File: src/rtl/ofdm_subcarrier_scheduler.sv
// ofdm_subcarrier_scheduler
//
// Purpose:
//   Builds one 64-bin OFDM symbol for the IFFT from the QPSK mapper stream.
//   Bins are emitted in ascending order 0..63. Data bins take the next mapper
//   symbol. Pilot bins carry +/-PILOT_AMP on I. Null bins (DC and guards) carry
//   zero. The mapper is only pulled (s_axis_tready) while a data bin is loading.
//
// Ports:
//   clk              clock
//   rst              asynchronous reset, active low
//   s_axis_tvalid    mapper symbol valid
//   s_axis_tdata     mapper symbol {Q, I}
//   s_axis_tlast     last mapper symbol of the packet
//   s_axis_tready    scheduler takes a mapper symbol this cycle
//   s_bit_symb_last  mapper marks the 48th data symbol of an OFDM symbol
//   m_axis_tvalid    IFFT bin valid
//   m_axis_tdata     IFFT bin {Q, I}
//   m_axis_tlast     bin 63 of the final OFDM symbol of a packet
//   m_axis_tuser     bin 63 of every OFDM symbol
//   m_bin_idx        bin index of the word on m_axis_tdata
//   m_axis_tready    IFFT accepts the current bin
//   sym_err          one-cycle pulse on a data-count / symb_last mismatch
module ofdm_subcarrier_scheduler #(
  parameter int unsigned     DW        = 16,
  parameter logic [DW-1:0]   PILOT_AMP = 16'h5A82
) (
  input  logic              clk,
  input  logic              rst,
  input  logic              s_axis_tvalid,
  input  logic [2*DW-1:0]   s_axis_tdata,
  input  logic              s_axis_tlast,
  output logic              s_axis_tready,
  input  logic              s_bit_symb_last,
  output logic              m_axis_tvalid,
  output logic [2*DW-1:0]   m_axis_tdata,
  output logic              m_axis_tlast,
  output logic              m_axis_tuser,
  output logic [5:0]        m_bin_idx,
  input  logic              m_axis_tready,
  output logic              sym_err
);

  localparam logic [DW-1:0] PILOT_NEG = -PILOT_AMP;
  localparam logic [6:0]    LFSR_SEED = 7'h7F;

  typedef enum logic {
    IDLE = 1'b0,
    RUN  = 1'b1
  } state_t;

  state_t          state_reg, state_next;
  logic [5:0]      bin_reg, bin_next;
  logic            pkt_flag_reg, pkt_flag_next;
  logic [6:0]      lfsr_reg, lfsr_next;
  logic            m_valid_reg, m_valid_next;
  logic [2*DW-1:0] m_data_reg, m_data_next;
  logic            m_last_reg, m_last_next;
  logic            m_user_reg, m_user_next;
  logic [5:0]      m_idx_reg, m_idx_next;
  logic            sym_err_reg, sym_err_next;

  // Constant per-bin class maps.
  logic [63:0] null_map;
  logic [63:0] pilot_map;
  logic [63:0] pilot_base_neg_map;

  genvar gi;
  generate
    for (gi = 0; gi < 64; gi++) begin : g_bin_map
      assign null_map[gi]           = (gi == 0) || ((gi >= 27) && (gi <= 37));
      assign pilot_map[gi]          = (gi == 7) || (gi == 21) || (gi == 43) || (gi == 57);
      assign pilot_base_neg_map[gi] = (gi == 21);
    end
  endgenerate

  logic            bin_null;
  logic            bin_pilot;
  logic            bin_data;
  logic            bin_last;
  logic            lfsr_fb;
  logic            pilot_neg;
  logic [2*DW-1:0] pilot_word;
  logic            ld;
  logic            accept;
  logic            load;
  logic            pkt_end;

  assign bin_null   = null_map[bin_reg];
  assign bin_pilot  = pilot_map[bin_reg];
  assign bin_data   = !bin_null && !bin_pilot;
  assign bin_last   = (bin_reg == 6'd63);

  // x^7 + x^4 + 1: the feedback bit is also the polarity bit of the current
  // OFDM symbol (0 -> +1, 1 -> -1). Seed all-ones gives 0 for symbol one.
  assign lfsr_fb    = lfsr_reg[6] ^ lfsr_reg[3];
  assign pilot_neg  = pilot_base_neg_map[bin_reg] ^ lfsr_fb;
  assign pilot_word = {{DW{1'b0}}, (pilot_neg ? PILOT_NEG : PILOT_AMP)};

  // Output register can take a new word when empty or being drained.
  assign ld = (!m_valid_reg || m_axis_tready) && (state_reg == RUN);

  // Once the packet flag is set mid-symbol, the rest of the data bins are
  // zero-filled, so the mapper is not pulled any more.
  assign s_axis_tready = ld && bin_data && !pkt_flag_reg;
  assign accept        = s_axis_tready && s_axis_tvalid;
  assign load          = ld && (!bin_data || pkt_flag_reg || s_axis_tvalid);

  // Packet ends with this symbol if tlast was already seen, or arrives now.
  assign pkt_end = pkt_flag_reg || (accept && s_axis_tlast);

  always_comb begin
    state_next    = state_reg;
    bin_next      = bin_reg;
    pkt_flag_next = pkt_flag_reg;
    lfsr_next     = lfsr_reg;
    m_valid_next  = m_valid_reg && !m_axis_tready;
    m_data_next   = m_data_reg;
    m_last_next   = m_last_reg;
    m_user_next   = m_user_reg;
    m_idx_next    = m_idx_reg;
    // symb_last must be high exactly on the data beat in bin 63; a tlast on
    // any earlier data beat truncates the symbol and is also an error.
    sym_err_next  = accept && ((s_bit_symb_last != bin_last) ||
                               (s_axis_tlast && !bin_last));

    unique case (state_reg)
      IDLE: begin
        if (s_axis_tvalid) begin
          state_next = RUN;
          bin_next   = 6'd0;
        end
      end

      RUN: begin
        if (load) begin
          m_valid_next = 1'b1;
          m_idx_next   = bin_reg;
          m_user_next  = bin_last;
          m_last_next  = bin_last && pkt_end;
          if (bin_null) begin
            m_data_next = '0;
          end else if (bin_pilot) begin
            m_data_next = pilot_word;
          end else if (pkt_flag_reg) begin
            m_data_next = '0;
          end else begin
            m_data_next = s_axis_tdata;
          end

          bin_next = bin_reg + 6'd1;
          if (accept && s_axis_tlast) begin
            pkt_flag_next = 1'b1;
          end

          if (bin_last) begin
            if (pkt_end) begin
              pkt_flag_next = 1'b0;
              lfsr_next     = LFSR_SEED;
              state_next    = IDLE;
            end else begin
              lfsr_next = {lfsr_reg[5:0], lfsr_fb};
            end
          end
        end
      end

      default: begin
        state_next = IDLE;
      end
    endcase
  end

  always_ff @(posedge clk or negedge rst) begin
    if (!rst) begin
      state_reg    <= IDLE;
      bin_reg      <= 6'd0;
      pkt_flag_reg <= 1'b0;
      lfsr_reg     <= LFSR_SEED;
      m_valid_reg  <= 1'b0;
      m_data_reg   <= '0;
      m_last_reg   <= 1'b0;
      m_user_reg   <= 1'b0;
      m_idx_reg    <= 6'd0;
      sym_err_reg  <= 1'b0;
    end else begin
      state_reg    <= state_next;
      bin_reg      <= bin_next;
      pkt_flag_reg <= pkt_flag_next;
      lfsr_reg     <= lfsr_next;
      m_valid_reg  <= m_valid_next;
      m_data_reg   <= m_data_next;
      m_last_reg   <= m_last_next;
      m_user_reg   <= m_user_next;
      m_idx_reg    <= m_idx_next;
      sym_err_reg  <= sym_err_next;
    end
  end

  assign m_axis_tvalid = m_valid_reg;
  assign m_axis_tdata  = m_data_reg;
  assign m_axis_tlast  = m_last_reg;
  assign m_axis_tuser  = m_user_reg;
  assign m_bin_idx     = m_idx_reg;
  assign sym_err       = sym_err_reg;

endmodule

File: config.mk
export PLATFORM = ihp-sg13g2
export DESIGN_NAME = ofdm_subcarrier_scheduler
export DESIGN_NICKNAME = d
export VERILOG_FILES = /design/src/rtl/ofdm_subcarrier_scheduler.sv
export SDC_FILE = /design/constraint.sdc
export NUM_CORES = 1
export LEC_CHECK = 0
export BUFFER_PORTS_ARGS = -buffer_cell sg13g2_buf_4
export CELL_PAD_IN_SITES_DETAIL_PLACEMENT = 1
export CELL_PAD_IN_SITES_GLOBAL_PLACEMENT = 1
export CORE_MARGIN = 18
export CORE_UTILIZATION = 41
export DETAILED_ROUTE_END_ITERATION = 6
export HOLD_SLACK_MARGIN = 0.15
export PLACE_DENSITY = 0.86
export SLEW_MARGIN = 15
export SYNTH_ARGS = -nofsm -noshare
export SYNTH_HDL_FRONTEND = slang
export SYNTH_SLANG_ARGS = --single-unit
File: constraint.sdc
create_clock -name clk -period 2.11 [get_ports clk]
set_clock_uncertainty 0.2 [all_clocks]
set_input_delay 0 -clock clk [delete_from_list [all_inputs] [get_ports clk]]
set_output_delay 0 -clock clk [all_outputs]
set_load 0.1 [all_outputs]
==> results of run 1 <==
==> what timing repair did <==
action,4_1_cts,5_1_grt
setup buffers,0,17
resized for setup,0,23
hold buffers,101,4
setup endpoints to repair,0,35
endpoints found under the hold margin,90,4
==> path summary, 6_finish.rpt <==
path / start / endpoint / slack [ps] / cells after the start
max in group asynchronous: rst / m_bin_idx[4]$_DFFE_PN0P_ / 1010 / 4
max: bin_reg[3]$_DFFE_PN0P_ / lfsr_reg[0]$_DFFE_PN1P_ / -150 / 9
min: m_axis_tdata[29]$_DFFE_PN0P_ / m_axis_tdata[29]$_DFFE_PN0P_ / 130 / 2
min reg2reg: m_axis_tdata[29]$_DFFE_PN0P_ / m_axis_tdata[29]$_DFFE_PN0P_ / 130 / 2
max reg2reg: bin_reg[3]$_DFFE_PN0P_ / lfsr_reg[0]$_DFFE_PN1P_ / -150 / 9
min in group asynchronous: rst / m_bin_idx[5]$_DFFE_PN0P_ / 270 / 3
==> routing by layer <==
layer | wire length (um) | vias up | GRT usage
Metal2 | 10860 | 1790 | 0.3333
Metal1 | - | 1444 | -
Metal4 | 2252 | 8 | 0.005298
Metal5 | 36 | - | 0
Metal3 | 8188 | 268 | 0.1604
==> cell usage in the layout (no fill, tap or decap), types with 11 or more instances in the layout <==
cell type / synthesis / routed
nor2_1: 11 / 11
nand2_1: 30 / 29
dfrbpq_1: 57 / 52
buf_1: 2 / 40
o21ai_1: 22 / 22
buf_8: 0 / 17
dlygate4sd3_1: 0 / 105
buf_4: 6 / 84
a22oi_1: 34 / 34
inv_1: 45 / 51
==> power breakdown <==
| part | switching [uW] | total (uW) | internal, uW |
|---|---|---|---|
| clock network | 410 | 992 | 582 |
| registers | 217 | 2190 | 1970 |
| logic | 1940 | 2920 | 981 |
==> cells by family after synthesis <==
family / count (synthesis) / synth area share
simple gates: 84 / 0.1532
compound gates: 68 / 0.1453
buf+inv: 61 / 0.08759
flops: 57 / 0.5836
xor+xnor: 5 / 0.01517
mux: 4 / 0.01517
==> critical path, stage by stage, from the launching register on <==
cell and delay [ps]:
dfrbpq_2 200, buf_8 90, nor3_1 180, o21ai_1 190, and3_1 170, o21ai_1 100
buf_2 180, and2_1 170, nand3_1 350, o21ai_1 250
==> through the flow <==
stage	total power, uW	TNS [ps]	std cells
global placement	4310	0	372
global route	6268	-2181	518
detailed placement	4360	0	372
CTS	5549	0	497
finish	6095	-845.8	518
floorplan	3747	0	279
==> layout make-up <==
type / count / area [sq um]
Timing Repair Buffer: 231 / 3251
Fill cell: 694 / 3054
Sequential cell: 57 / 2801
Multi-Input combinational cell: 161 / 1597
Clock buffer: 17 / 391.9
Inverter: 45 / 246.8
Clock inverter: 7 / 38.10
==> reports/results.tsv, run 1 <==
metric	value	unit
yosysWarnings	1	
area_growth	73.96	%
setup-violations-final	15	
die_area	20750	sq um
grt_max_degree	17	
fmax	443.4	MHz
post-route-min-period	2255	ps
violations	max-fanout violations, negative setup slack	
total_leakage_power	0.2148	uW
numClockSinks	57	
ys_ff_latch	57	
antenna_found_initial	0	
synthTopCellsByCount	dfrbpq_1 (57), inv_1 (45), a22oi_1 (34), nand2_1 (30), o21ai_1 (22)	
cts_tree	built	
rows	28	
peakVddDrop	6228	uV
layout.nets	551	
io_pins	81	
fin_util	0.7317	
final_layout_size_suffix_gt1_frac	0.2259	
clockBufferDepth	2	
clockRootBuffer	buf_4	
timing.final.hold_violations	0	
antenna_cells	0	
dieWidth	144.0	um
final_max_slew_viol_count	0	
power.density	732.0	nW/um^2
die_h	144.0	um
crit_required	2080	ps
syn_avg_cell_area	17.16	sq um
worstHoldPathType	reg -> reg	
overflow	0	
yosys.area.top_type	dfrbpq_1	
dr.pass1.iters	4	
syn_nets	317	
taps	0	
synth_ff_type	dfrbpq_1	
relSlewSlack	0.8498	
largest_reg_flops	32	
port-buffer-count	80	
ys_seq_area_frac	0.5836	
fin_crit_sh	1.069	
crit_fanout	8	
initial_core_util	0.4206	
place_congestion	0.5237	
grt_pass1_vias	3280	
clkTransAtPathRegs	40	ps
clk_latency	340	ps
dpl-instance-area	5984	sq um
cp.arrival	2230	ps
drt_iter0_drc	479	
worst_pin_slew	376.7	ps
core	11380	sq um
drv_fanout	1	
grt_pass1_wl	26980	um
routed_wl	21330	um
wl_per_cell	41.19	um
h-tree-depth	4	
syn_area	4786	sq um
yosys-top-cells-area	dfrbpq_1 (58%), a22oi_1 (7.7%), inv_1 (5.1%)	
max_cap_viol_count	0	
fin_hold_ws	130.2	ps
yosysTopAreaCellShare	0.5836	
via_per_inst	6.776	
synth.most_common_cell	dfrbpq_1	
numCtsBuffers	17	
num_vias	3510	
critPathCaptureType	flop	
dpl.hpwl	8757	um
drc	0	
start_kind	flop	
outcome	finished with violations	
syn_inst	279	
dp_slack	155.9	ps
fin_ws	-145.1	ps
crit_type	reg -> reg	
fin_area	8326	sq um
grt_util_all_layers	0.1189	
yosysUniqueCellTypes	26	
ant_nets	0	
No activity file was read; power rests on OpenSTA's default activity.
==> run 2, diff against run 1 <==
--- a/config.mk
+++ b/config.mk
@@ -13,6 +13,7 @@
 export DETAILED_ROUTE_END_ITERATION = 6
 export HOLD_SLACK_MARGIN = 0.15
 export PLACE_DENSITY = 0.86
+export RECOVER_POWER = 100
 export SLEW_MARGIN = 15
 export SYNTH_ARGS = -nofsm -noshare
 export SYNTH_HDL_FRONTEND = slang
==> run 2 against run 1 <==
Net effect:
- the flow still finishes with violations (max-fanout violations, negative setup slack)
- highest routed layer unchanged
- maximum frequency grew 1.0%
- non-clock buffer count is the same
- final area shrank 3.7%
- core utilization shrank 2.7 points
- power shrank 3.2%
- sequential power is essentially flat
- critical path depth is the same
- hold slack lost 7.8 ps
- sequential cell count is the same
- first-iteration DRC count shrank 9.2%
- critical endpoint unchanged
- cell count is the same
==> reports/results.tsv, run 2 (synthesized netlist as in run 1, its figures left out) <==
metric	value	unit
final_max_slew_viol_count	0	
crit_path_start	bin_reg[3]$_DFFE_PN0P_	
numCtsBuffers	17	
crit_type	reg -> reg	
drt_iter0_drc	435	
r2r_start	bin_reg[3]$_DFFE_PN0P_	
peakVddDrop	6745	uV
outcome	finished with violations	
fillCellCount	730	
final_cell_mix	dlygate4sd3_1 (105), buf_1 (83), dfrbpq_1 (52)	
setup-violations-final	17	
crit_slowest_cell	nand3_1	
grt_pass1_vias	3280	
area_growth	67.44	%
wl_metal3	8069	um
crit_chain	buf_8 > nor3_1 > o21ai_1 > and3_1 > o21ai_1 > buf_2 > and2_1 > nand3_1 > o21ai_1	
h-tree-depth	4	
die_h	144.0	um
drv_fanout	1	
clk_latency	340	ps
routed_wl	21240	um
grt_pass1_wl	26980	um
drc	0	
crit_required	2080	ps
via_per_inst	6.751	
place_congestion	0.5237	
port-buffer-count	80	
layout_commonest_cell	dlygate4sd3_1	
clockBufferDepth	2	
total_leakage_power	0.2223	uW
largest_reg_flops	32	
fin_util	0.7042	
dieWidth	144.0	um
numClockSinks	57	
relSlewSlack	0.8184	
dr.pass1.iters	4	
violations	max-fanout violations, negative setup slack	
cpPeakStageDelay	360	ps
post-route-min-period	2232	ps
fin_ws	-122.2	ps
clkTransAtPathRegs	40	ps
dpl-instance-area	5984	sq um
cp.arrival	2210	ps
worstHoldPathType	reg -> reg	
dp_slack	155.9	ps
final_layout_size_suffix_gt1_frac	0.1429	
core	11380	sq um
power.density	736.3	nW/um^2
timing.final.hold_violations	0	
wl_metal2	11070	um
grt_util_all_layers	0.1189	
layout.nets	551	
critical_path.most_common_cell	o21ai_1	
taps	0	
wl_per_cell	40.99	um
clockRootBuffer	buf_4	
fin_area	8014	sq um
start_kind	flop	
hp-start	m_axis_tdata[29]$_DFFE_PN0P_	
overflow	0	
dr_wl_metal4	2069	um
antenna_cells	0	
rows	28	
fin_hold_ws	122.3	ps
io_pins	81	
cts_tree	built	
dpl.hpwl	8757	um
tns	-898.3	ps
ant_nets	0	
num_vias	3497	
critPathCaptureType	flop	
worst_pin_slew	455.3	ps
max_cap_viol_count	0	
fin_crit_sh	1.058	
die_area	20750	sq um
crit_fanout	8	
initial_core_util	0.4206	
grt_max_degree	17	
antenna_found_initial	0	
fmax	448.0	MHz
[run 2: changes by cell type in the layout (fill, tap and decap cells not counted)]
cell,delta
buf_1,+43
buf_4,-43
[run 2: final cells by class]
| type | count | area [sq um] | share of cell area |
|---|---|---|---|
| Clock buffer | 17 | 391.9 | 0.04890 |
| Clock inverter | 7 | 38.10 | 0.004754 |
| Inverter | 45 | 246.8 | 0.03079 |
| Multi-Input combinational cell | 161 | 1597 | 0.1992 |
| Sequential cell | 57 | 2801 | 0.3496 |
| Timing Repair Buffer | 231 | 2939 | 0.3668 |
[run 2: repair_timing]
item                                   4_1_cts  5_1_grt
endpoints found under the hold margin       90        4
setup endpoints to repair                    0       35
resized for setup                            0       23
setup buffers                                0       17
hold buffers                               101        4
[run 2: critical path, delay by kind of cell (launching register included)]
| family | cells | cell delay, ps |
|---|---|---|
| compound gates | 3 | 510 |
| buf+inv | 2 | 260 |
| flops | 1 | 200 |
| simple gates | 4 | 880 |
[run 2: report_power, final]
part / switching, uW / internal (uW)
sequential: 200 / 1970
combinational: 1940 / 798
clock: 409 / 581
[run 2: path summary, 6_finish.rpt]
check / end / slack, ps / cells past startpoint
worst max-delay path: lfsr_reg[0]$_DFFE_PN1P_ / -120 / 9
worst min-delay path: m_axis_tdata[29]$_DFFE_PN0P_ / 120 / 2
worst max register to register: lfsr_reg[0]$_DFFE_PN1P_ / -120 / 9
worst min register to register: m_axis_tdata[29]$_DFFE_PN0P_ / 120 / 2
max in group asynchronous: m_bin_idx[4]$_DFFE_PN0P_ / 960 / 4
min in group asynchronous: bin_reg[4]$_DFFE_PN0P_ / 330 / 3
[run 2: through the flow]
| step | power (uW) | cells |
|---|---|---|
| detailed placement | 4360 | 372 |
| CTS | 5549 | 497 |
| global route | 6070 | 518 |
| global placement | 4310 | 372 |
| finish | 5901 | 518 |
| floorplan | 3747 | 279 |
[run 2: per-layer routing]
layer | up-vias | GRT usage | share of wire
Metal1 | 1446 | - | -
Metal2 | 1781 | 0.3333 | 0.52
Metal3 | 264 | 0.1604 | 0.38
Metal4 | 6 | 0.005298 | 0.097
Metal5 | - | 0 | 0.0010
==> run 3, diff against run 2 <==
--- a/config.mk
+++ b/config.mk
@@ -13,7 +13,7 @@
 export DETAILED_ROUTE_END_ITERATION = 6
 export HOLD_SLACK_MARGIN = 0.15
 export PLACE_DENSITY = 0.86
-export RECOVER_POWER = 100
+export RECOVER_POWER = 25
 export SLEW_MARGIN = 15
 export SYNTH_ARGS = -nofsm -noshare
 export SYNTH_HDL_FRONTEND = slang
==> run 3 against run 2 <==
Net effect:
- the run still ends with max-fanout violations, negative setup slack unresolved
- hold slack better by 7.7 ps
- register-to-register slack is essentially flat
- die area unchanged
- final area increased by 2.6%
- cell count unchanged
- maximum frequency shrank 0.50%
==> reports/results.tsv, run 3 (synthesized netlist as in run 1, its figures left out) <==
metric	value	unit
drc	0	
total_leakage_power	0.2169	uW
taps	0	
start_kind	flop	
routed_wl	21330	um
final_cell_mix	dlygate4sd3_1 (105), buf_4 (70), buf_1 (54)	
clk_latency	340	ps
clockRootBuffer	buf_4	
critPathCaptureType	flop	
clkTransAtPathRegs	40	ps
cts_tree	built	
p_total	6034	uW
wl_per_cell	41.17	um
crit_type	reg -> reg	
core	11380	sq um
fin_hold_ws	130.1	ps
max_cap_viol_count	0	
timing.final.hold_violations	0	
initial_core_util	0.4206	
worstHoldPathType	reg -> reg	
final_max_slew_viol_count	0	
dr.pass1.iters	4	
worst_pin_slew	439.1	ps
die_h	144.0	um
dieWidth	144.0	um
crit_fanout	8	
via_per_inst	6.736	
drt_iter0_drc	491	
place_congestion	0.5237	
grt_pass1_vias	3280	
grt_util_all_layers	0.1189	
numCtsBuffers	17	
peakVddDrop	6252	uV
num_vias	3489	
h-tree-depth	4	
area_growth	71.83	%
violations	max-fanout violations, negative setup slack	
grt_pass1_wl	26980	um
overflow	0	
post-route-min-period	2243	ps
fillCellCount	708	
largest_reg_flops	32	
rows	28	
port-buffer-count	80	
grt_max_degree	17	
fmax	445.8	MHz
outcome	finished with violations	
io_pins	81	
power.density	733.6	nW/um^2
crit_required	2080	ps
setup-violations-final	15	
dpl.hpwl	8757	um
fin_crit_sh	1.063	
antenna_cells	0	
ant_nets	0	
final_layout_size_suffix_gt1_frac	0.1988	
antenna_found_initial	0	
fin_ws	-133.3	ps
layout_commonest_cell	dlygate4sd3_1	
layout.nets	551	
cp.arrival	2210	ps
relSlewSlack	0.8249	
clockBufferDepth	2	
drv_fanout	1	
numClockSinks	57	
die_area	20750	sq um
[run 3: path summary, 6_finish.rpt]
| kind | start | endpoint | slack, ps | depth (start not counted) |
|---|---|---|---|---|
| worst max register to register | bin_reg[3]$_DFFE_PN0P_ | lfsr_reg[0]$_DFFE_PN1P_ | -130 | 9 |
| worst min register to register | m_axis_tdata[29]$_DFFE_PN0P_ | m_axis_tdata[29]$_DFFE_PN0P_ | 130 | 2 |
| max in group asynchronous | rst | m_bin_idx[4]$_DFFE_PN0P_ | 960 | 4 |
| min in group asynchronous | rst | m_bin_idx[5]$_DFFE_PN0P_ | 320 | 3 |
| worst min-delay path | m_axis_tdata[29]$_DFFE_PN0P_ | m_axis_tdata[29]$_DFFE_PN0P_ | 130 | 2 |
| worst max-delay path | bin_reg[3]$_DFFE_PN0P_ | lfsr_reg[0]$_DFFE_PN1P_ | -130 | 9 |
[run 3: power breakdown]
group | switching [uW] | internal, uW | total (uW)
combinational | 1940 | 920 | 2860
sequential | 212 | 1970 | 2180
clock | 409 | 582 | 991
total | 2560 | 3470 | 6030
[run 3: per-stage QoR]
stage | instances | worst slack [ps] | utilization | instance area (sq um) | TNS (ps)
detailed placement | 372 | 155.9 | 0.5258 | 5984 | 0
finish | 518 | -133.3 | 0.7227 | 8225 | -780.0
CTS | 497 | 11.72 | 0.7085 | 8063 | 0
global placement | 372 | 296.6 | 0.5258 | 5984 | 0
global route | 518 | -167.4 | 0.7227 | 8225 | -2181
floorplan | 279 | 496.7 | - | 4786 | 0
[run 3: worst max-delay path, cell delays in order, from the launching register on]
cell      delay (ps)
dfrbpq_2         200
buf_8             90
nor3_1           170
o21ai_1          190
and3_1           170
o21ai_1          100
buf_2            180
and2_1           170
nand3_1          350
o21ai_1          250
[run 3: final cells by class]
type                       instances  area, sq um  area share
inverter                          45        246.8     0.03000
multi-input combinational        161         1597      0.1941
sequential                        57         2801      0.3406
timing repair buffer             231         3150      0.3830
clock inverter                     7        38.10    0.004633
clock buffer                      17        391.9     0.04765
[run 3: metal layers]
metal,wire length [um],vias up,global-route usage
Metal5,15,-,0
Metal4,2130,4,0.005298
Metal3,8172,251,0.1604
Metal2,11010,1787,0.3333
Metal1,-,1447,-
[run 3: what timing repair did]
| item | 4_1_cts | 5_1_grt |
|---|---|---|
| resized for setup | 0 | 23 |
| setup buffers | 0 | 17 |
| setup endpoints to repair | 0 | 35 |
| hold buffers | 101 | 4 |
| endpoints found under the hold margin | 90 | 4 |
